**src/rtl/ibex_xif_fetch_responder_if.sv**
```systemverilog
// Core-side fetch handshake and OBI-style instruction bus of the fetch responder.
// slave is the responder's view; master is the core/bus environment's view.
interface ibex_xif_fetch_responder_if;
  logic        req;
  logic        branch;
  logic [31:0] branch_addr;
  logic        ready;
  logic        valid;
  logic [31:0] rdata;
  logic [31:0] addr;
  logic        err;
  logic        err_plus2;
  logic        enable;
  logic        invalidate;
  logic        busy;
  logic        instr_req_o;
  logic [31:0] instr_addr_o;
  logic        instr_gnt_i;
  logic        instr_rvalid_i;
  logic [31:0] instr_rdata_i;
  logic        instr_err_i;

  modport slave (
    input  req, branch, branch_addr, ready, enable, invalidate,
           instr_gnt_i, instr_rvalid_i, instr_rdata_i, instr_err_i,
    output valid, rdata, addr, err, err_plus2, busy, instr_req_o, instr_addr_o
  );

  modport master (
    output req, branch, branch_addr, ready, enable, invalidate,
           instr_gnt_i, instr_rvalid_i, instr_rdata_i, instr_err_i,
    input  valid, rdata, addr, err, err_plus2, busy, instr_req_o, instr_addr_o
  );
endinterface

```
**src/rtl/ibex_xif_fetch_responder.sv**
```systemverilog
// Cacheless stand-in for the instruction cache: fetches words over the instruction bus
// and returns them in order to the core through a small response FIFO.
module ibex_xif_fetch_responder #(
  parameter int unsigned FIFO_DEPTH      = 4,
  parameter int unsigned NUM_OUTSTANDING = 2,
  parameter int unsigned INV_CYCLES      = 8
) (
  input logic clk,
  input logic rst_n,
  ibex_xif_fetch_responder_if.slave bus
);

  localparam int unsigned PTR_W = $clog2(FIFO_DEPTH);
  localparam int unsigned CNT_W = $clog2(FIFO_DEPTH + 1);
  localparam int unsigned INV_W = $clog2(INV_CYCLES + 1);
  localparam logic [CNT_W-1:0] MAX_OUT  = CNT_W'(NUM_OUTSTANDING);
  localparam logic [CNT_W-1:0] DEPTH    = CNT_W'(FIFO_DEPTH);
  localparam logic [CNT_W:0]   DEPTH_X  = (CNT_W + 1)'(FIFO_DEPTH);
  localparam logic [INV_W-1:0] INV_LOAD = INV_W'(INV_CYCLES);

  typedef struct packed {
    logic [31:0] rdata;
    logic [31:0] addr;
    logic        err;
  } entry_t;

  entry_t           mem_q [FIFO_DEPTH];
  logic [PTR_W-1:0] wr_ptr_q, wr_ptr_d, rd_ptr_q, rd_ptr_d;
  logic [CNT_W-1:0] count_q, count_d;
  logic [CNT_W-1:0] outstanding_q, outstanding_d;
  logic [CNT_W-1:0] discard_q, discard_d;
  logic [INV_W-1:0] inv_cnt_q, inv_cnt_d;
  logic [31:0]      fetch_addr_q, fetch_addr_d;
  logic [31:0]      resp_addr_q, resp_addr_d;
  logic [31:0]      pend_addr_q, pend_addr_d;
  logic             pend_q, pend_d;
  logic             stale_q, stale_d;
  logic             halted_q, halted_d;

  logic             can_issue, gnt_fire, stale_gnt, drop, push, pop, fifo_nempty;
  logic [CNT_W:0]   occupancy;
  logic [31:0]      target;
  entry_t           head;
  logic             unused_inputs;

  assign unused_inputs = bus.enable ^ (^bus.branch_addr[1:0]);
  assign target        = {bus.branch_addr[31:2], 2'b00};
  assign occupancy     = {1'b0, outstanding_q} + {1'b0, count_q};

  assign can_issue = bus.req & ~bus.branch & ~halted_q & (inv_cnt_q == '0) &
                     (outstanding_q < MAX_OUT) & (occupancy < DEPTH_X);

  // An ungranted request is held with its address regardless of branch/req/invalidate.
  assign bus.instr_req_o  = pend_q | can_issue;
  assign bus.instr_addr_o = pend_q ? pend_addr_q : fetch_addr_q;

  assign gnt_fire  = bus.instr_req_o & bus.instr_gnt_i;
  // A held request that was overtaken by a branch belongs to the old stream.
  assign stale_gnt = gnt_fire & pend_q & stale_q;
  assign drop      = discard_q != '0;
  assign push      = bus.instr_rvalid_i & ~bus.branch & ~drop;

  assign fifo_nempty   = count_q != '0;
  assign head          = mem_q[rd_ptr_q];
  assign bus.valid     = fifo_nempty & ~bus.branch;
  assign bus.rdata     = fifo_nempty ? head.rdata : '0;
  assign bus.addr      = fifo_nempty ? head.addr : '0;
  assign bus.err       = fifo_nempty & head.err;
  assign bus.err_plus2 = 1'b0;
  assign pop           = bus.valid & bus.ready;

  assign bus.busy = (outstanding_q != '0) | (inv_cnt_q != '0) | bus.invalidate;

  always_comb begin
    fetch_addr_d  = fetch_addr_q;
    resp_addr_d   = resp_addr_q;
    halted_d      = halted_q;
    wr_ptr_d      = wr_ptr_q;
    rd_ptr_d      = rd_ptr_q;
    count_d       = count_q;
    discard_d     = discard_q;
    outstanding_d = outstanding_q + CNT_W'(gnt_fire) - CNT_W'(bus.instr_rvalid_i);
    pend_d        = bus.instr_req_o & ~bus.instr_gnt_i;
    pend_addr_d   = bus.instr_addr_o;
    stale_d       = stale_q;
    if (gnt_fire) begin
      stale_d = 1'b0;
    end else if (bus.branch & pend_q) begin
      stale_d = 1'b1;
    end
    if (bus.invalidate) begin
      inv_cnt_d = INV_LOAD;
    end else if (inv_cnt_q != '0) begin
      inv_cnt_d = inv_cnt_q - INV_W'(1);
    end else begin
      inv_cnt_d = '0;
    end

    if (bus.branch) begin
      // Everything still in flight after this cycle predates the redirect.
      fetch_addr_d = target;
      resp_addr_d  = target;
      halted_d     = 1'b0;
      discard_d    = outstanding_d;
      wr_ptr_d     = '0;
      rd_ptr_d     = '0;
      count_d      = '0;
    end else begin
      if (gnt_fire & ~stale_gnt) begin
        fetch_addr_d = fetch_addr_q + 32'd4;
      end
      if (push) begin
        resp_addr_d = resp_addr_q + 32'd4;
        wr_ptr_d    = wr_ptr_q + PTR_W'(1);
        if (bus.instr_err_i) begin
          halted_d = 1'b1;
        end
      end
      if (pop) begin
        rd_ptr_d = rd_ptr_q + PTR_W'(1);
      end
      count_d   = count_q + CNT_W'(push) - CNT_W'(pop);
      discard_d = discard_q + CNT_W'(stale_gnt) - CNT_W'(bus.instr_rvalid_i & drop);
    end
  end

  always_ff @(posedge clk or negedge rst_n) begin
    if (!rst_n) begin
      fetch_addr_q  <= '0;
      resp_addr_q   <= '0;
      pend_addr_q   <= '0;
      pend_q        <= 1'b0;
      stale_q       <= 1'b0;
      halted_q      <= 1'b0;
      wr_ptr_q      <= '0;
      rd_ptr_q      <= '0;
      count_q       <= '0;
      outstanding_q <= '0;
      discard_q     <= '0;
      inv_cnt_q     <= '0;
    end else begin
      fetch_addr_q  <= fetch_addr_d;
      resp_addr_q   <= resp_addr_d;
      pend_addr_q   <= pend_addr_d;
      pend_q        <= pend_d;
      stale_q       <= stale_d;
      halted_q      <= halted_d;
      wr_ptr_q      <= wr_ptr_d;
      rd_ptr_q      <= rd_ptr_d;
      count_q       <= count_d;
      outstanding_q <= outstanding_d;
      discard_q     <= discard_d;
      inv_cnt_q     <= inv_cnt_d;
    end
  end

  always_ff @(posedge clk) begin
    if (push) begin
      mem_q[wr_ptr_q] <= {bus.instr_rdata_i, resp_addr_q, bus.instr_err_i};
    end
  end

  a_rvalid_needs_outstanding: assert property (@(posedge clk) disable iff (!rst_n)
    bus.instr_rvalid_i |-> outstanding_q != '0);

  a_branch_addr_known: assert property (@(posedge clk) disable iff (!rst_n)
    bus.branch |-> !$isunknown(bus.branch_addr));

  a_no_push_when_full: assert property (@(posedge clk) disable iff (!rst_n)
    push |-> count_q != DEPTH);

  a_output_stable: assert property (@(posedge clk) disable iff (!rst_n)
    (bus.valid & ~bus.ready & ~bus.branch) |=>
      (bus.branch | (bus.valid & $stable(bus.rdata) & $stable(bus.addr) & $stable(bus.err))));

endmodule

```
**src/flat_wrapper.sv**
```systemverilog
// flat-port wrapper written by rule: the top's interface ports become plain ports
module ibex_xif_fetch_responder_flat 
#(
  parameter int unsigned FIFO_DEPTH      = 4,
  parameter int unsigned NUM_OUTSTANDING = 2,
  parameter int unsigned INV_CYCLES      = 8
)
  (clk, rst_n, bus_req, bus_branch, bus_branch_addr, bus_ready, bus_enable, bus_invalidate, bus_instr_gnt_i, bus_instr_rvalid_i, bus_instr_rdata_i, bus_instr_err_i, bus_valid, bus_rdata, bus_addr, bus_err, bus_err_plus2, bus_busy, bus_instr_req_o, bus_instr_addr_o);
  ibex_xif_fetch_responder_if bus_i ();
  input logic clk;
  input logic rst_n;
  input wire logic [$bits(bus_i.req)-1:0] bus_req;
  input wire logic [$bits(bus_i.branch)-1:0] bus_branch;
  input wire logic [$bits(bus_i.branch_addr)-1:0] bus_branch_addr;
  input wire logic [$bits(bus_i.ready)-1:0] bus_ready;
  input wire logic [$bits(bus_i.enable)-1:0] bus_enable;
  input wire logic [$bits(bus_i.invalidate)-1:0] bus_invalidate;
  input wire logic [$bits(bus_i.instr_gnt_i)-1:0] bus_instr_gnt_i;
  input wire logic [$bits(bus_i.instr_rvalid_i)-1:0] bus_instr_rvalid_i;
  input wire logic [$bits(bus_i.instr_rdata_i)-1:0] bus_instr_rdata_i;
  input wire logic [$bits(bus_i.instr_err_i)-1:0] bus_instr_err_i;
  output wire logic [$bits(bus_i.valid)-1:0] bus_valid;
  output wire logic [$bits(bus_i.rdata)-1:0] bus_rdata;
  output wire logic [$bits(bus_i.addr)-1:0] bus_addr;
  output wire logic [$bits(bus_i.err)-1:0] bus_err;
  output wire logic [$bits(bus_i.err_plus2)-1:0] bus_err_plus2;
  output wire logic [$bits(bus_i.busy)-1:0] bus_busy;
  output wire logic [$bits(bus_i.instr_req_o)-1:0] bus_instr_req_o;
  output wire logic [$bits(bus_i.instr_addr_o)-1:0] bus_instr_addr_o;
  assign bus_i.req = bus_req;
  assign bus_i.branch = bus_branch;
  assign bus_i.branch_addr = bus_branch_addr;
  assign bus_i.ready = bus_ready;
  assign bus_i.enable = bus_enable;
  assign bus_i.invalidate = bus_invalidate;
  assign bus_i.instr_gnt_i = bus_instr_gnt_i;
  assign bus_i.instr_rvalid_i = bus_instr_rvalid_i;
  assign bus_i.instr_rdata_i = bus_instr_rdata_i;
  assign bus_i.instr_err_i = bus_instr_err_i;
  assign bus_valid = bus_i.valid;
  assign bus_rdata = bus_i.rdata;
  assign bus_addr = bus_i.addr;
  assign bus_err = bus_i.err;
  assign bus_err_plus2 = bus_i.err_plus2;
  assign bus_busy = bus_i.busy;
  assign bus_instr_req_o = bus_i.instr_req_o;
  assign bus_instr_addr_o = bus_i.instr_addr_o;
  ibex_xif_fetch_responder #(.FIFO_DEPTH(FIFO_DEPTH), .NUM_OUTSTANDING(NUM_OUTSTANDING), .INV_CYCLES(INV_CYCLES)) u_core (.clk(clk), .rst_n(rst_n), .bus(bus_i));
endmodule
```
**config.mk**
```make
export PLATFORM = ihp-sg13g2
export DESIGN_NAME = ibex_xif_fetch_responder_flat
export DESIGN_NICKNAME = d
export VERILOG_FILES = /design/src/rtl/ibex_xif_fetch_responder_if.sv /design/src/rtl/ibex_xif_fetch_responder.sv /design/src/flat_wrapper.sv
export SDC_FILE = /design/constraint.sdc
export NUM_CORES = 1
export LEC_CHECK = 0
export ABC_AREA = 1
export BUFFER_PORTS_ARGS = -buffer_cell sg13g2_buf_2
export CORE_MARGIN = 25
export CORE_UTILIZATION = 50
export DETAILED_ROUTE_END_ITERATION = 10
export PLACE_DENSITY_LB_ADDON = 0.3
export SKIP_CTS_REPAIR_TIMING = 1
export SYNTH_ARGS = -nofsm -noshare
export SYNTH_HDL_FRONTEND = slang
export SYNTH_SLANG_ARGS = --single-unit
export TNS_END_PERCENT = 10
```
**constraint.sdc**
```tcl
create_clock -name clk -period 3.65 [get_ports clk]
set_input_delay 0.365 -clock clk [delete_from_list [all_inputs] [get_ports clk]]
set_output_delay 0.365 -clock clk [all_outputs]
set_load 0.01 [all_outputs]
```
**ihp-sg13g2_excerpts/config.mk**
```make
# From ihp-sg13g2/config.mk (excerpt)
# The design's config.mk overrides what is set with ?=.
export DONT_USE_CELLS += \
sg13g2_lgcp_1 \
sg13g2_sighold \
sg13g2_slgcp_1 \
sg13g2_dfrbp_2
export IO_PLACER_V ?= Metal2
export IO_PLACER_H ?= Metal3
export MIN_ROUTING_LAYER    ?= Metal2
export MAX_ROUTING_LAYER    ?= Metal5
```
**ihp-sg13g2_excerpts/tech.lef**
```lef
# From ihp-sg13g2/lef/sg13g2_tech.lef (excerpt)
LAYER Metal2
  TYPE ROUTING ;
  DIRECTION VERTICAL ;
  PITCH 0.48 ;
  WIDTH 0.20 ;
END Metal2
LAYER Metal3
  TYPE ROUTING ;
  DIRECTION HORIZONTAL ;
  PITCH 0.42 ;
  WIDTH 0.20 ;
END Metal3
LAYER Metal4
  TYPE ROUTING ;
  DIRECTION VERTICAL ;
  PITCH 0.48 ;
  WIDTH 0.20 ;
END Metal4
LAYER Metal5
  TYPE ROUTING ;
  DIRECTION HORIZONTAL ;
  PITCH 0.42 ;
  WIDTH 0.20 ;
END Metal5
# From ihp-sg13g2/lef/sg13g2_stdcell.lef (excerpt)
SITE CoreSite
  CLASS CORE ;
  SIZE 0.48 BY 3.78 ;
END CoreSite
```
**ihp-sg13g2_excerpts/setRC.tcl**
```tcl
# From ihp-sg13g2/setRC.tcl (excerpt)
# kohm/um and pF/um, for estimates until the routed wires are extracted.
set_layer_rc -layer Metal2 -resistance 2.53519E-03 -capacitance 1.69121E-04
set_layer_rc -layer Metal3 -resistance 1.54329E-03 -capacitance 1.82832E-04
set_layer_rc -layer Metal4 -resistance 6.31424E-04 -capacitance 1.66454E-04
set_layer_rc -layer Metal5 -resistance 6.84051E-04 -capacitance 8.57431E-05
set_wire_rc -signal -resistance 2.07259E-03 -capacitance 1.73072E-04
set_wire_rc -clock -resistance 2.48603E-03 -capacitance 1.44812E-04
```
**ihp-sg13g2_excerpts/cells.lib**
```liberty
/* An excerpt, not the whole library; the values are those that the flow read. It holds, for a
   selection of cell families, the type with the most total area after synthesis of the first run.
   It also covers part of the worst setup path after synthesis of the first run. Some of that path's
   arcs have their delay table, with only the index points near the path's slews and loads. Other
   cells, attributes and tables are omitted. */
/* ihp-sg13g2/lib/sg13g2_stdcell_typ_1p20V_25C.lib */
library (sg13g2_stdcell_typ_1p20V_25C) {
  delay_model : table_lookup;
  capacitive_load_unit (1,pf);
  leakage_power_unit : "1pW";
  time_unit : "1ns";
  voltage_unit : "1V";
  input_threshold_pct_fall : 50;
  input_threshold_pct_rise : 50;
  nom_temperature : 25;
  nom_voltage : 1.2;
  output_threshold_pct_fall : 50;
  output_threshold_pct_rise : 50;
  slew_lower_threshold_pct_fall : 20;
  slew_lower_threshold_pct_rise : 20;
  slew_upper_threshold_pct_fall : 80;
  slew_upper_threshold_pct_rise : 80;
  operating_conditions (sg13g2_stdcell_typ_1p20V_25C) {
    process : 1;
    temperature : 25;
    voltage : 1.2;
  }
  lu_table_template (TIMING_DELAY_7x7ds1) {
    variable_1 : input_net_transition;
    variable_2 : total_output_net_capacitance;
  }
  cell (sg13g2_buf_2) {
    area : 9.072;
    pin (X) {
      direction : "output";
      function : "A";
      timing () {
        related_pin : "A";
        timing_sense : positive_unate;
        timing_type : combinational;
        cell_fall (TIMING_DELAY_7x7ds1) {
          index_1 ("0.0186, 0.0966");
          index_2 ("0.001, 0.0468");
          values ( \
            "0.0610477, 0.122568", \
            "0.0973287, 0.160149" \
          );
        }
      }
    }
    pin (A) {
      direction : "input";
      capacitance : 0.00261926;
    }
  }
  cell (sg13g2_dfrbpq_1) {
    area : 48.9888;
    cell_leakage_power : 510.516;
    pin (Q) {
      direction : "output";
      function : "IQ";
      timing () {
        related_pin : "CLK";
        timing_sense : non_unate;
        timing_type : rising_edge;
        cell_rise (TIMING_DELAY_7x7ds1) {
          index_1 ("0.0186, 0.0966");
          index_2 ("0.001, 0.0234");
          values ( \
            "0.156312, 0.221556", \
            "0.193883, 0.259702" \
          );
        }
      }
    }
    pin (CLK) {
      direction : "input";
      capacitance : 0.00276968;
    }
    pin (D) {
      direction : "input";
      capacitance : 0.00141962;
    }
    pin (RESET_B) {
      direction : "input";
      capacitance : 0.00508666;
    }
    ff (IQ,IQN) {
      clear : "RESET_B'";
      clocked_on : "CLK";
      next_state : "D";
    }
  }
  cell (sg13g2_nand2_1) {
    area : 7.2576;
    cell_leakage_power : 81.2456;
    pin (Y) {
      direction : "output";
      function : "!(A*B)";
    }
    pin (A) {
      direction : "input";
      capacitance : 0.00288593;
    }
    pin (B) {
      direction : "input";
      capacitance : 0.00297812;
    }
  }
  cell (sg13g2_nand4_1) {
    area : 10.8864;
    pin (Y) {
      direction : "output";
      function : "!(A*B*C*D)";
      timing () {
        related_pin : "A";
        timing_sense : negative_unate;
        timing_type : combinational;
        cell_fall (TIMING_DELAY_7x7ds1) {
          index_1 ("0.0186, 0.0966, 0.174");
          index_2 ("0.001, 0.0234, 0.039");
          values ( \
            "0.0571422, 0.23621, 0.358715", \
            "0.0832838, 0.269501, 0.392465", \
            "0.101703, 0.302745, 0.426483" \
          );
        }
      }
    }
    pin (A) {
      direction : "input";
      capacitance : 0.00287103;
    }
    pin (B) {
      direction : "input";
      capacitance : 0.00301034;
    }
    pin (C) {
      direction : "input";
      capacitance : 0.00302907;
    }
    pin (D) {
      direction : "input";
      capacitance : 0.00299934;
    }
  }
  cell (sg13g2_nor3_1) {
    area : 9.072;
    pin (Y) {
      direction : "output";
      function : "!(A+B+C)";
      timing () {
        related_pin : "C";
        timing_sense : negative_unate;
        timing_type : combinational;
        cell_rise (TIMING_DELAY_7x7ds1) {
          index_1 ("0.0186, 0.0966");
          index_2 ("0.001, 0.0234");
          values ( \
            "0.05497, 0.255903", \
            "0.079928, 0.28532" \
          );
        }
      }
    }
    pin (A) {
      direction : "input";
      capacitance : 0.00301098;
    }
    pin (B) {
      direction : "input";
      capacitance : 0.00302226;
    }
    pin (C) {
      direction : "input";
      capacitance : 0.00289876;
    }
  }
  cell (sg13g2_o21ai_1) {
    area : 9.072;
    cell_leakage_power : 126.64;
    pin (Y) {
      direction : "output";
      function : "!((A1+A2)*B1)";
    }
    pin (A1) {
      direction : "input";
      capacitance : 0.00337155;
    }
    pin (A2) {
      direction : "input";
      capacitance : 0.0033406;
    }
    pin (B1) {
      direction : "input";
      capacitance : 0.00320963;
    }
  }
}
```
# ---- Yosys cells after proc, flatten, opt, wreduce, memory -nomap -nowiden
# Memories as Yosys holds them, arrays and structs flattened.
# Index checks and enable logic that the tools add are counted.
dict set report totals {
  register_bits 116
  mem_bits_rw 260
  input_bits 74
  output_inout_bits 101
  word_cells 85
  memories 1
}
dict set report classes {
  add_sub_neg 12
  magnitude_cmp 2
  muxes 22
  n_bitwise 25
  reduce_logical 11
}
# memory words width rd rd_clocked_by_memory_dff wr line_no
set mem_list {}
lappend mem_list {u_core.mem_q 4 65 1 0 1 ibex_xif_fetch_responder.sv:27} ;# entry_t mem_q [FIFO_DEPTH];
# cell n
set ops {}
lappend ops {{32-bit 2-to-1 mux} 7}
lappend ops {{32-bit by 3-bit adder with 32-bit output (second input constant)} 2}
lappend ops {{1-bit bitwise AND} 17}
lappend ops {{2-bit nonzero test} 5}
lappend ops {{3-bit by 1-bit adder with 3-bit output} 3}
lappend ops {{3-bit nonzero test} 3}
lappend ops {{2-bit 2-to-1 mux} 4}
lappend ops {{4-bit 2-to-1 mux} 2}
lappend ops {{1-bit 2-to-1 mux} 7}
lappend ops {{3-bit 2-to-1 mux} 2}
lappend ops {{3-bit by 1-bit subtractor with 3-bit output} 2}
lappend ops {{1-bit NOT} 5}
lappend ops {{2-bit by 1-bit adder with 2-bit output (second input constant)} 2}
lappend ops {{3-bit by 3-bit adder with 4-bit output} 1}
lappend ops {{4-bit logical NOT} 1}
lappend ops {{4-bit by 3-bit less-than comparator with 1-bit output (second input constant)} 1}
lappend ops {{4-bit nonzero test} 1}
lappend ops {{4-bit by 1-bit subtractor with 4-bit output (second input constant)} 1}
lappend ops {{3-bit by 2-bit less-than comparator with 1-bit output (second input constant)} 1}
lappend ops {{1-bit OR} 3}
lappend ops {{3-bit subtractor} 1}
lappend ops {{2-bit AND reduction} 1}

# ---- Logic depth before layout (Yosys ltp)
# Gate-level depths: netlist of the first run.
dict set report depth {
  word_depth 14
  depth_mapped 23
}

# ---- Least setup slack after synthesis of the first run
# No wires, ideal clock.
dict set report synth_path {
  kind {flip-flop to flip-flop}
  start {register u_core.fetch_addr_q[3]}
  end {register u_core.fetch_addr_q[31]}
  arrival_ns 1.837
  required_ns 3.530
  slack_ns 1.693
  stages_incl_launch_ff 21
  path_buffers 5
  synth_period_minus_slack_ns 1.957
  path_cell_list {dfrbpq_1 buf_4 nand2_1 nor3_1 nand4_1 buf_4 nor3_2 nand4_1 buf_2 nor3_2 nand4_1 buf_2 nor3_2 nand4_1 buf_2 nor2_1 nand3_1 nand2_1 nand2_1 nand2_1 nand2_1}
}
dict set report synth_between {
  elab_chain_len 3
}
# item line_no
set synth_lines {}
lappend synth_lines {{start: declaration} ibex_xif_fetch_responder.sv:33} ;# logic [31:0] fetch_addr_q, fetch_addr_d;
lappend synth_lines {{start signal: assignment} ibex_xif_fetch_responder.sv:142} ;# fetch_addr_q <= fetch_addr_d;
lappend synth_lines {{32-bit by 3-bit adder with 32-bit output} ibex_xif_fetch_responder.sv:110} ;# fetch_addr_d = fetch_addr_q + 32'd4;
lappend synth_lines {{32-bit 2-to-1 mux} ibex_xif_fetch_responder.sv:109} ;# if (gnt_fire & ~stale_gnt) begin
lappend synth_lines {{32-bit 2-to-1 mux} ibex_xif_fetch_responder.sv:99} ;# if (bus.branch) begin
# Every way passes these cells. The select of a mux whose other input is x is not followed.
# A chain may end at the register's enable or synchronous reset.

# ---- Final worst setup path of the first run
# Same ends and word-level chain as after synthesis.

# ---- Cells and area after synthesis of the first run, for the excerpt's cell types
# cell n total_area_um2
set synth_cells_by_type {}
lappend synth_cells_by_type {dfrbpq_1 364 17831.9}
lappend synth_cells_by_type {o21ai_1 373 3383.9}
lappend synth_cells_by_type {nand2_1 383 2779.7}
lappend synth_cells_by_type {nand4_1 7 76.2}
lappend synth_cells_by_type {nor3_1 8 72.6}
lappend synth_cells_by_type {buf_2 5 45.4}
lappend synth_cells_by_type {{types not in the excerpt (22)} 921 7720.2}
lappend synth_cells_by_type {total 2061 31909.8}

# ---- Worst setup path after synthesis of the first run, arc by arc
# No wires, ideal clock.
dict set report synth_path_start {
  kind {flip-flop to flip-flop}
  launch_clock_arrival_ns 0.0000
}
# cell arc edges input_slew_ns load_cap_pF arc_delay_ns out_arrival_ns
set synth_arcs {}
lappend synth_arcs {dfrbpq_1 CLK->Q rise->rise 0.0000 0.0039 0.1557 0.1557}
lappend synth_arcs {buf_4 A->X rise->rise 0.0281 0.0146 0.0871 0.2427}
lappend synth_arcs {nand2_1 A->Y rise->fall 0.0324 0.0085 0.0668 0.3095}
lappend synth_arcs {nor3_1 C->Y fall->rise 0.0640 0.0058 0.1133 0.4228}
lappend synth_arcs {nand4_1 A->Y rise->fall 0.1172 0.0036 0.1098 0.5326}
lappend synth_arcs {buf_4 A->X fall->fall 0.0913 0.0167 0.1084 0.6410}
lappend synth_arcs {nor3_2 C->Y fall->rise 0.0301 0.0058 0.0716 0.7127}
lappend synth_arcs {nand4_1 A->Y rise->fall 0.0769 0.0026 0.0897 0.8023}
lappend synth_arcs {buf_2 A->X fall->fall 0.0756 0.0162 0.1082 0.9106}
lappend synth_arcs {nor3_2 C->Y fall->rise 0.0392 0.0058 0.0744 0.9850}
lappend synth_arcs {nand4_1 A->Y rise->fall 0.0781 0.0026 0.0900 1.0750}
lappend synth_arcs {buf_2 A->X fall->fall 0.0757 0.0165 0.1088 1.1838}
lappend synth_arcs {nor3_2 C->Y fall->rise 0.0397 0.0162 0.1218 1.3056}
lappend synth_arcs {nand4_1 A->Y rise->fall 0.1386 0.0026 0.1070 1.4125}
lappend synth_arcs {buf_2 A->X fall->fall 0.0854 0.0114 0.1064 1.5189}
lappend synth_arcs {nor2_1 B->Y fall->rise 0.0328 0.0058 0.0687 1.5876}
lappend synth_arcs {nand3_1 A->Y rise->fall 0.0689 0.0058 0.0908 1.6784}
lappend synth_arcs {nand2_1 A->Y fall->rise 0.0791 0.0029 0.0460 1.7244}
lappend synth_arcs {nand2_1 A->Y rise->fall 0.0349 0.0028 0.0430 1.7674}
lappend synth_arcs {nand2_1 A->Y fall->rise 0.0320 0.0029 0.0322 1.7996}
lappend synth_arcs {nand2_1 A->Y rise->fall 0.0375 0.0014 0.0376 1.8371}
dict set report synth_path_end {
  arrival_ns 1.8371
  required_ns 3.5297
  slack_ns 1.6926
}

==> flow_metrics.env, run 1 <==
export IMPL_status="completed"
export IMPL_track_usage_pct=8.627
export IMPL_max_freq_mhz=378.8
export IMPL_cts_sinks=364
export IMPL_routed_via_count=14841
export IMPL_drt_iter0_drc=706
export IMPL_num_tap_cells=0
export IMPL_cts_buffer_depth=3
export IMPL_synth_area_um2=31910
export IMPL_reg2reg_depth=15
export IMPL_gp_congestion=0.5133
export IMPL_dpl_hpwl_um=47730
export IMPL_finalMaxSlewViolations=0
export IMPL_antenna_left=0
export IMPL_end_kind="flop"
export IMPL_grt_pass1_wl_um=97370
export IMPL_drv_fanout=0
export IMPL_first_pass_iters=4
export IMPL_fin_setup_tns_ps=0
export IMPL_skew_ps=7.822
export IMPL_overflow=0
export IMPL_rsz0062_at_grt="false"
export IMPL_synth_compound_area_share_pct=17.38
export IMPL_setup_violations_final=0
export IMPL_portBuffers=168
export IMPL_wirelength_um=61810
export IMPL_p_total_mw=13.09
export IMPL_wirelength_metal2_um=31720
export IMPL_drive_gt1_share_pct=9.869
export IMPL_crit_fanout=5
export IMPL_worstMarginPinSlew_ps=524.0
export IMPL_drc_errors=0
export IMPL_ys_warn_count=1
export IMPL_synth_seq_cells=364
export IMPL_insertion_delay_ps=330
export IMPL_fin_nets=2677
export IMPL_grt_antenna_before_repair=0
export IMPL_syn_to_final_growth_pct=19.33
export IMPL_setup_slack_ps=1010
export IMPL_via_per_inst=5.699
export IMPL_slew_limit_headroom_pct=79.10
export IMPL_place_ws_ps=969.9
export IMPL_synth_cell_types=28
export IMPL_r2r_setup_slack_ps=1010
export IMPL_wl_metal4_um=1755
export IMPL_synth_comb_area_leader="simple AND/OR/NAND/NOR gates"
export IMPL_post_drt_wl_per_cell_um=23.74
export IMPL_vdd_drop_max_v=0.009188
export IMPL_layout_area_seq_um2=17830
export IMPL_cp_startpoint="u_core.fetch_addr_q[3]$_DFFE_PN0P_"
export IMPL_crit_end="u_core.fetch_addr_q[31]$_DFFE_PN0P_"
export IMPL_cts_root_buf="buf_8"
export IMPL_clkTransAtPathRegs_ps=30
export IMPL_die_area_um2=91580
export IMPL_placed_cell_area_um2=35680
export IMPL_dp_cells=2546
export IMPL_synth_mux_area_share_pct=0.2274
export IMPL_p_per_area_nw_per_um2=343.8
export IMPL_stdcell_count=2604
export IMPL_dieWidth_um=302.6
export IMPL_wl_metal3_um=28330
export IMPL_critPathKind="reg -> reg"
export IMPL_whs_ps=174.8
export IMPL_fin_area_um2=38080
export IMPL_arrival_ps=2850
export IMPL_reg2reg_to="u_core.fetch_addr_q[31]$_DFFE_PN0P_"
export IMPL_synth_avg_cell_area_um2=15.48
export IMPL_yosys_area_share_simple_pct=18.26
export IMPL_cts_buffers=55
export IMPL_cap_violations=0
export IMPL_io_pins=175
export IMPL_num_antenna_cells=0
export IMPL_finish_utilization_pct=60.57
export IMPL_worst_setup_path_start_kind="flop"
export IMPL_netlist_instances=2061
export IMPL_tritoncts="built"
export IMPL_min_path_type="in -> reg"
export IMPL_reg2reg_from="u_core.fetch_addr_q[3]$_DFFE_PN0P_"
export IMPL_fin_crit_ps=2640
export IMPL_min_period_over_period_pct=72.32
export IMPL_yosys_area_share_xor_xnor_pct=1.046
export IMPL_crit_required_ps=3860
export IMPL_ys_seq_area_share_pct=55.88
export IMPL_core_area_um2=62870
export IMPL_final_fill_count=3347
export IMPL_grt_max_degree=9
export IMPL_grt_pass1_vias=15197
export IMPL_htreeDepth=3
export IMPL_rows=66
export IMPL_final_hold_violation_count=0
export IMPL_start_util_pct=50.76
export IMPL_chipHeight_um=302.6
export IMPL_multi_input_comb_area_um2=11780
export IMPL_power_leakage_nw=1749
power by group:
| part | switching [mW] | internal, mW | total (mW) |
|---|---|---|---|
| logic | 1.78 | 1.11 | 2.88 |
| clock network | 1.15 | 2.08 | 3.23 |
| registers | 0.303 | 6.67 | 6.97 |
critical path, stage by stage, from the launching register on:
cell and delay, ps:
dfrbpq_1 210, nand2_1 100, nor3_1 140, nand4_1 310
nor3_2 150, nand4_1 270, nor3_2 160, nand4_1 300
nor3_2 210, nand4_1 240, nor2_1 140, nand3_1 110
nand2_1 50, nand2_1 50, nand2_1 40, nand2_1 40
synthesized netlist by cell type:
library cell / instances / area share [%]
inv_1: 194 / 3.3
nor4_2: 1 / 0.068
nand2_1: 383 / 8.7
buf_4: 8 / 0.36
o21ai_1: 373 / 11
a21o_1: 2 / 0.080
nor2_2: 9 / 0.31
buf_1: 142 / 3.2
tiehi: 1 / 0.023
nor3_2: 5 / 0.26
nand2_2: 6 / 0.20
nor3_1: 8 / 0.23
and3_1: 3 / 0.12
xor2_1: 3 / 0.14
inv_2: 5 / 0.11
nor2_1: 38 / 0.86
nand2b_1: 129 / 3.7
mux2_1: 4 / 0.23
nand4_1: 7 / 0.24
nand3b_1: 6 / 0.24
nand3_1: 111 / 3.2
a21oi_1: 177 / 5.0
nor2b_1: 7 / 0.20
dfrbpq_1: 364 / 56
tielo: 1 / 0.023
a22oi_1: 49 / 1.7
xnor2_1: 20 / 0.91
buf_2: 5 / 0.14
how the worst min path moves through the flow:
stage	from	slack [ps]	cells past startpoint	end
floorplan	u_core.inv_cnt_q[0]$_DFF_PN0_	250	1	u_core.inv_cnt_q[0]$_DFF_PN0_
global placement	u_core.inv_cnt_q[0]$_DFF_PN0_	260	1	u_core.inv_cnt_q[0]$_DFF_PN0_
detailed placement	u_core.pend_addr_q[1]$_DFF_PN0_	260	2	u_core.pend_addr_q[1]$_DFF_PN0_
CTS	bus_instr_gnt_i	150	2	u_core.pend_q$_DFF_PN0_
global route	bus_instr_gnt_i	150	2	u_core.pend_q$_DFF_PN0_
finish	bus_instr_gnt_i	170	2	u_core.pend_q$_DFF_PN0_
placed cells by master, fill, tap and decap left out, drive strengths merged, types with 49 or more instances in the layout:
| cell | synthesis | routed |
|---|---|---|
| buf | 155 | 444 |
| nand2 | 389 | 389 |
| tiehi | 1 | 252 |
| a21oi | 177 | 177 |
| o21ai | 373 | 373 |
| a22oi | 49 | 49 |
| inv | 199 | 200 |
| nand3 | 111 | 111 |
| nand2b | 129 | 129 |
| dfrbpq | 364 | 364 |
registers in the layout, summed over array words and instances, names as in the netlist:
register              cells
u_core.count_q            3
u_core.discard_q          3
u_core.fetch_addr_q      30
u_core.halted_q           1
u_core.inv_cnt_q          4
u_core.mem_q            252
u_core.outstanding_q      3
u_core.pend_addr_q       32
u_core.pend_q             1
u_core.rd_ptr_q           2
u_core.resp_addr_q       30
u_core.stale_q            1
u_core.wr_ptr_q           2
routing by layer:
layer	GRT usage, %	up-vias	share of wire [%]
Metal5	0	-	0.021
Metal2	20.40	6626	51
Metal1	-	7888	-
Metal3	14.44	325	46
Metal4	0.2528	2	2.8
area by class of cell:
type                    count  area share [%]
repair buffers            387           8.200
tie cells                 255           4.860
inverters                 199           2.868
flip-flops and latches    364           46.83
multi-input cells        1341           30.94
clock buffers              57           6.275
clock inverters             1         0.02859
cell families (layout without fill, tap and decap cells):
kind of cell | count (synthesis) | after routing
buffers and inverters | 354 | 644
flip-flops | 364 | 364
other | 2 | 255
multiplexers | 4 | 4
XOR/XNOR | 23 | 23
AND/OR/NAND/NOR | 713 | 713
AO/OA/AOI/OAI | 601 | 601
No activity file was read; power rests on OpenSTA's default activity.
==> run 2, diff against run 1 <==
- ABC_AREA: 1 -> 0
- clock period: 3.65 -> 2.25 ns (I/O delays scaled with it)
==> run 2 against run 1 <==
Sequential power up 59%. Worst setup slack worse by 680 ps. First-iteration DRC count down 27%. Clock-buffer cell count unchanged. Sequential cell count unchanged. Register-to-register slack worse by 420 ps. Global-route usage down 0.66 points. Combinational power up 18%. Critical path type is now reg -> out. Critical endpoint is now bus_rdata[13].
==> flow_metrics.env, run 2 <==
export IMPL_arrival_ps=1690
export IMPL_pwr_share_clk_pct=26.4
export IMPL_via_per_inst=5.935
export IMPL_grt_pass1_vias=11732
export IMPL_dieWidth_um=300.4
export IMPL_ys_flop_type="dfrbpq_1"
export IMPL_critPathKind="reg -> out"
export IMPL_worst_setup_path_start_kind="flop"
export IMPL_ys_warn_count=1
export IMPL_fin_nets=1885
export IMPL_whs_ps=44.21
export IMPL_cap_violations=0
export IMPL_reg2reg_to="u_core.fetch_addr_q[8]$_DFFE_PN0P_"
export IMPL_final_common_cell="dfrbpq_1"
export IMPL_die_area_um2=90260
export IMPL_cp_startpoint="u_core.rd_ptr_q[0]$_DFFE_PN0P_"
export IMPL_crit_required_ps=2030
export IMPL_rsz0062_at_grt="false"
export IMPL_p_switching_mw=3.682
export IMPL_overflow=0
export IMPL_cts_buffers=55
export IMPL_slew_limit_headroom_pct=83.68
export IMPL_final_fill_count=2959
export IMPL_final_hold_violation_count=0
export IMPL_fin_setup_tns_ps=0
export IMPL_grt_pass1_wl_um=84590
export IMPL_crit_end="bus_rdata[13]"
export IMPL_gp_congestion=0.5252
export IMPL_cts_buffer_depth=3
export IMPL_num_antenna_cells=0
export IMPL_skew_ps=15.14
export IMPL_cts_root_buf="buf_8"
export IMPL_syn_to_final_growth_pct=18.04
export IMPL_first_pass_iters=4
export IMPL_insertion_delay_ps=320
export IMPL_netlist_instances=1331
export IMPL_synth_seq_cells=364
export IMPL_wirelength_um=55660
export IMPL_drv_fanout=0
export IMPL_synth_cell_types=35
export IMPL_yosys_area_top_type_share_pct=56.87
export IMPL_cts_sinks=364
export IMPL_synth_comb_area_leader="multiplexers"
export IMPL_routed_via_count=10754
export IMPL_start_util_pct=51.13
export IMPL_synth_most_common_cell="dfrbpq_1"
export IMPL_synth_area_um2=31360
export IMPL_antenna_left=0
export IMPL_power_leakage_nw=1777
export IMPL_fin_crit_ps=1916
export IMPL_setup_violations_final=0
export IMPL_yosysTopAreaCell="dfrbpq_1"
export IMPL_synth_compound_area_share_pct=2.656
export IMPL_place_ws_ps=493.8
export IMPL_tritoncts="built"
export IMPL_reg2reg_from="u_core.inv_cnt_q[1]$_DFF_PN0_"
export IMPL_end_kind="primary output"
export IMPL_status="completed"
export IMPL_drive_gt1_share_pct=13.91
export IMPL_num_tap_cells=0
export IMPL_synthTopCellsByArea="dfrbpq_1 57%, mux2_1 17%, mux4_1 7.7%, nor2b_1 2.0%, buf_1 1.7%"
export IMPL_reg2reg_depth=7
export IMPL_r2r_setup_slack_ps=590
export IMPL_switching_share_pct=18.63
export IMPL_post_drt_wl_per_cell_um=30.72
export IMPL_vdd_drop_max_v=0.007569
export IMPL_dpl_hpwl_um=43150
export IMPL_grt_max_degree=9
export IMPL_synth_common_cells="364 x dfrbpq_1, 296 x mux2_1, 75 x buf_1"
export IMPL_drt_iter0_drc=518
export IMPL_io_pins=175
export IMPL_synth_mux_area_share_pct=24.78
export IMPL_portBuffers=168
export IMPL_clkTransAtPathRegs_ps=30
export IMPL_worstMarginPinSlew_ps=409.2
export IMPL_pwr_share_seq_pct=56.3
export IMPL_grt_antenna_before_repair=0
export IMPL_min_path_type="in -> reg"
export IMPL_ys_seq_area_share_pct=56.87
export IMPL_drc_errors=0
export IMPL_biggestRegsByFlops="u_core.mem_q (252), u_core.pend_addr_q (32)"
export IMPL_finalMaxSlewViolations=0
export IMPL_min_period_over_period_pct=85.18
export IMPL_power_frac_comb_pct=17.3
export IMPL_regMostFlops="u_core.mem_q"
export IMPL_crit_fanout=8
export IMPL_htreeDepth=3
export IMPL_max_freq_mhz=521.8
export IMPL_yosys_area_share_xor_xnor_pct=1.852
export IMPL_core_area_um2=61330
export IMPL_largest_register_ffs=252
export IMPL_chipHeight_um=300.4
export IMPL_synth_avg_cell_area_um2=23.56
export IMPL_yosys_area_share_simple_pct=9.629
export IMPL_p_int_mw=16.08
export IMPL_setup_slack_ps=333.5
export IMPL_track_usage_pct=7.967
export IMPL_p_per_area_nw_per_um2=533.9
export IMPL_rows=65
export IMPL_final_cell_mix="364 x dfrbpq_1, 296 x mux2_1, 252 x tiehi, 182 x buf_2, 115 x buf_1"
run 2: changes by cell type in the layout (fill, tap and decap cells not counted), moves of 91 or more:
cell	change
o21ai_1	-348
nand2_1	-346
mux2_1	+292
inv_1	-168
a21oi_1	-134
nand2b_1	-121
buf_1	-99
nand3_1	-91
run 2: cell type report:
cell class	instances	area, um2	share of cell area [%]
tie cells	255	1851	5.000
repair buffers	302	2586	6.985
clock buffers	57	2390	6.456
flip-flops and latches	364	17830	48.18
multi-input cells	807	12200	32.97
clock inverters	1	10.89	0.02941
inverters	26	141.5	0.3824
run 2: critical path: stages, from the launching register on:
cell,delay [ps]
dfrbpq_1,330
buf_2,270
buf_1,290
mux4_1,300
nor2b_1,90
buf_2,90
run 2: power by group through the flow:
stage               Combinational [mW]  Sequential [mW]  Clock, mW
floorplan                         2.68             10.9          0
global placement                  3.38             11.2          0
detailed placement                3.44             11.2          0
CTS                               3.46             11.1       5.28
global route                      3.71             11.2       5.52
finish                            3.41             11.1       5.22
run 2: kinds of logic after synthesis:
| logic type | count (synthesis) |
|---|---|
| xor gates and xnor gates | 40 |
| other | 2 |
| AOI/OAI and AO/OA | 84 |
| muxes | 359 |
| buffers and inverters | 158 |
| and+or+nand+nor | 324 |
| DFF | 364 |
run 2: worst min-delay path by stage:
stage                                     from                         endpoint  slack [ps]  depth (start not counted)
3_3_place_gp   u_core.pend_addr_q[1]$_DFF_PN0_  u_core.pend_addr_q[1]$_DFF_PN0_         270                          1
3_5_place_dp   u_core.pend_addr_q[1]$_DFF_PN0_  u_core.pend_addr_q[1]$_DFF_PN0_         270                          1
2_1_floorplan      u_core.halted_q$_DFFE_PN0P_      u_core.halted_q$_DFFE_PN0P_         260                          2
6_report                        bus_invalidate    u_core.inv_cnt_q[2]$_DFF_PN0_          40                          2
5_1_grt                         bus_invalidate    u_core.inv_cnt_q[2]$_DFF_PN0_          10                          2
4_1_cts                         bus_invalidate    u_core.inv_cnt_q[2]$_DFF_PN0_           5                          2
run 2: layer usage:
metal	global-route usage [%]	share of wire (%)	vias to the layer above	wire length (um)
Metal5	0	0	-	0
Metal4	0.05244	1.3	0	746
Metal3	13.10	46	115	25460
Metal2	19.34	53	4848	29460
Metal1	-	-	5791	-
run 2: stage by stage:
step | cell area, um2 | std cells | util [%] | total power, mW
after global placement | 34610 | 1754 | 56.44 | 14.54
after floorplan | 33190 | 1584 | - | 13.59
final | 37010 | 1812 | 60.36 | 19.76
after global routing | 37010 | 1812 | 60.36 | 20.47
after detailed placement | 34610 | 1754 | 56.44 | 14.65
after CTS | 37010 | 1812 | 60.36 | 19.88
==> run 3, diff against run 2 <==
- CTS_BUF_LIST: unset -> sg13g2_buf_4 sg13g2_buf_8
==> run 3 against run 2 <==
Worst setup slack improved by 19 ps. Register-to-register slack about the same. Via count grew 0.21%. Clock-buffer cell count unchanged. Critical path depth unchanged.
==> flow_metrics.env, run 3 (synthesis results as in run 2) <==
export IMPL_status="completed"
export IMPL_wirelength_um=55400
export IMPL_drive_gt1_share_pct=13.89
export IMPL_drv_fanout=0
export IMPL_wl_metal3_um=25330
export IMPL_core_area_um2=61330
export IMPL_grt_pass1_wl_um=83960
export IMPL_power_leakage_nw=1809
export IMPL_arrival_ps=1670
export IMPL_wirelength_metal2_um=29350
export IMPL_cts_buffer_depth=3
export IMPL_cp_depth=5
export IMPL_cts_root_buf="buf_8"
export IMPL_io_pins=175
export IMPL_cts_sinks=364
export IMPL_crit_required_ps=2030
export IMPL_skew_ps=8.859
export IMPL_via_per_inst=5.941
export IMPL_cp_buffers_inverters=3
export IMPL_post_drt_wl_per_cell_um=30.54
export IMPL_crit_chain="buf_2, buf_1, mux4_1, nor2b_1, buf_2"
export IMPL_clkTransAtPathRegs_ps=30
export IMPL_gp_congestion=0.5252
export IMPL_fin_crit_ps=1897
export IMPL_chipHeight_um=300.4
export IMPL_regMostFlops="u_core.mem_q"
export IMPL_dp_cells=1754
export IMPL_track_usage_pct=7.889
export IMPL_rows=65
export IMPL_max_freq_mhz=527.0
export IMPL_grt_max_degree=9
export IMPL_whs_ps=75.57
export IMPL_cts_buffers=55
export IMPL_overflow=0
export IMPL_place_ws_ps=493.8
export IMPL_reg2reg_depth=7
export IMPL_grt_antenna_before_repair=0
export IMPL_final_cell_mix="364 x dfrbpq_1, 296 x mux2_1, 252 x tiehi, 182 x buf_2, 115 x buf_1"
export IMPL_wl_metal4_um=725
export IMPL_antenna_left=0
export IMPL_placed_cell_area_um2=34610
export IMPL_dpl_hpwl_um=43150
export IMPL_insertion_delay_ps=300
export IMPL_vdd_drop_max_v=0.006981
export IMPL_fin_area_um2=35980
export IMPL_worstMarginPinSlew_ps=419.1
export IMPL_worst_path_largest_cell_delay_ps=350
export IMPL_portBuffers=168
export IMPL_grt_pass1_vias=11789
export IMPL_p_per_area_nw_per_um2=499.4
export IMPL_biggestRegsByFlops="u_core.mem_q (252), u_core.pend_addr_q (32)"
export IMPL_crit_path_top_delay_cell="dfrbpq_1"
export IMPL_rsz0062_at_grt="false"
export IMPL_fin_setup_tns_ps=0
export IMPL_cap_violations=0
export IMPL_critPathKind="reg -> out"
export IMPL_stdcell_count=1814
export IMPL_drc_errors=0
export IMPL_num_tap_cells=0
export IMPL_final_hold_violation_count=0
export IMPL_worst_setup_path_start_kind="flop"
export IMPL_routed_via_count=10777
export IMPL_cpMostUsedCell="buf_2"
export IMPL_end_kind="primary output"
export IMPL_syn_to_final_growth_pct=14.73
export IMPL_min_path_type="in -> reg"
export IMPL_min_period_over_period_pct=84.33
export IMPL_critPathTopFamily="buffers and inverters"
export IMPL_fin_nets=1885
export IMPL_drt_iter0_drc=483
export IMPL_largest_register_ffs=252
export IMPL_tritoncts="built"
export IMPL_whs_path_depth=2
export IMPL_finalMaxSlewViolations=0
export IMPL_die_area_um2=90260
export IMPL_start_util_pct=51.13
export IMPL_dieWidth_um=300.4
export IMPL_setup_violations_final=0
export IMPL_final_common_cell="dfrbpq_1"
export IMPL_htreeDepth=3
export IMPL_first_pass_iters=4
export IMPL_num_antenna_cells=0
export IMPL_setup_slack_ps=352.6
export IMPL_slew_limit_headroom_pct=83.28
export IMPL_crit_fanout=8
==> run 3: layout make-up <==
cell class                      count  area [um2]
Clock buffer                       57        1344
Timing Repair Buffer              302        2586
Multi-Input combinational cell    807       12200
Inverter                           26       141.5
Tie cell                          255        1851
Sequential cell                   364       17830
Fill cell                        3032       25350
Clock inverter                      3       18.14
==> run 3: worst paths after layout <==
kind | slack (ps) | startpoint | to
max | 350 | u_core.rd_ptr_q[0]$_DFFE_PN0P_ | bus_rdata[13]
min | 80 | bus_invalidate | u_core.inv_cnt_q[2]$_DFF_PN0_
max reg2reg | 580 | u_core.inv_cnt_q[1]$_DFF_PN0_ | u_core.fetch_addr_q[8]$_DFFE_PN0P_
min reg2reg | 280 | u_core.pend_addr_q[0]$_DFF_PN0_ | u_core.pend_addr_q[0]$_DFF_PN0_
max in group asynchronous | 1320 | rst_n | u_core.count_q[1]$_DFF_PN0_
min in group asynchronous | 220 | rst_n | u_core.fetch_addr_q[8]$_DFFE_PN0P_
==> run 3: metal layers <==
metal / track usage (%) / up-vias / part of all wire, %
Metal5: 0 / - / 0
Metal4: 0.09058 / 0 / 1.3
Metal3: 13.05 / 107 / 46
Metal2: 19.00 / 4891 / 53
Metal1: - / 5779 / -
==> run 3: through the flow <==
step / total power [mW] / utilization (%)
2_1_floorplan: 13.59 / -
3_3_place_gp: 14.54 / 56.44
3_5_place_dp: 14.65 / 56.44
4_1_cts: 18.06 / 58.66
5_1_grt: 18.64 / 58.66
6_report: 17.97 / 58.66
==> run 3: power by group <==
part / switching, mW / internal, mW
clock network: 1.57 / 1.87
registers: 0.573 / 10.5
logic: 1.27 / 2.14
total: 3.41 / 14.6
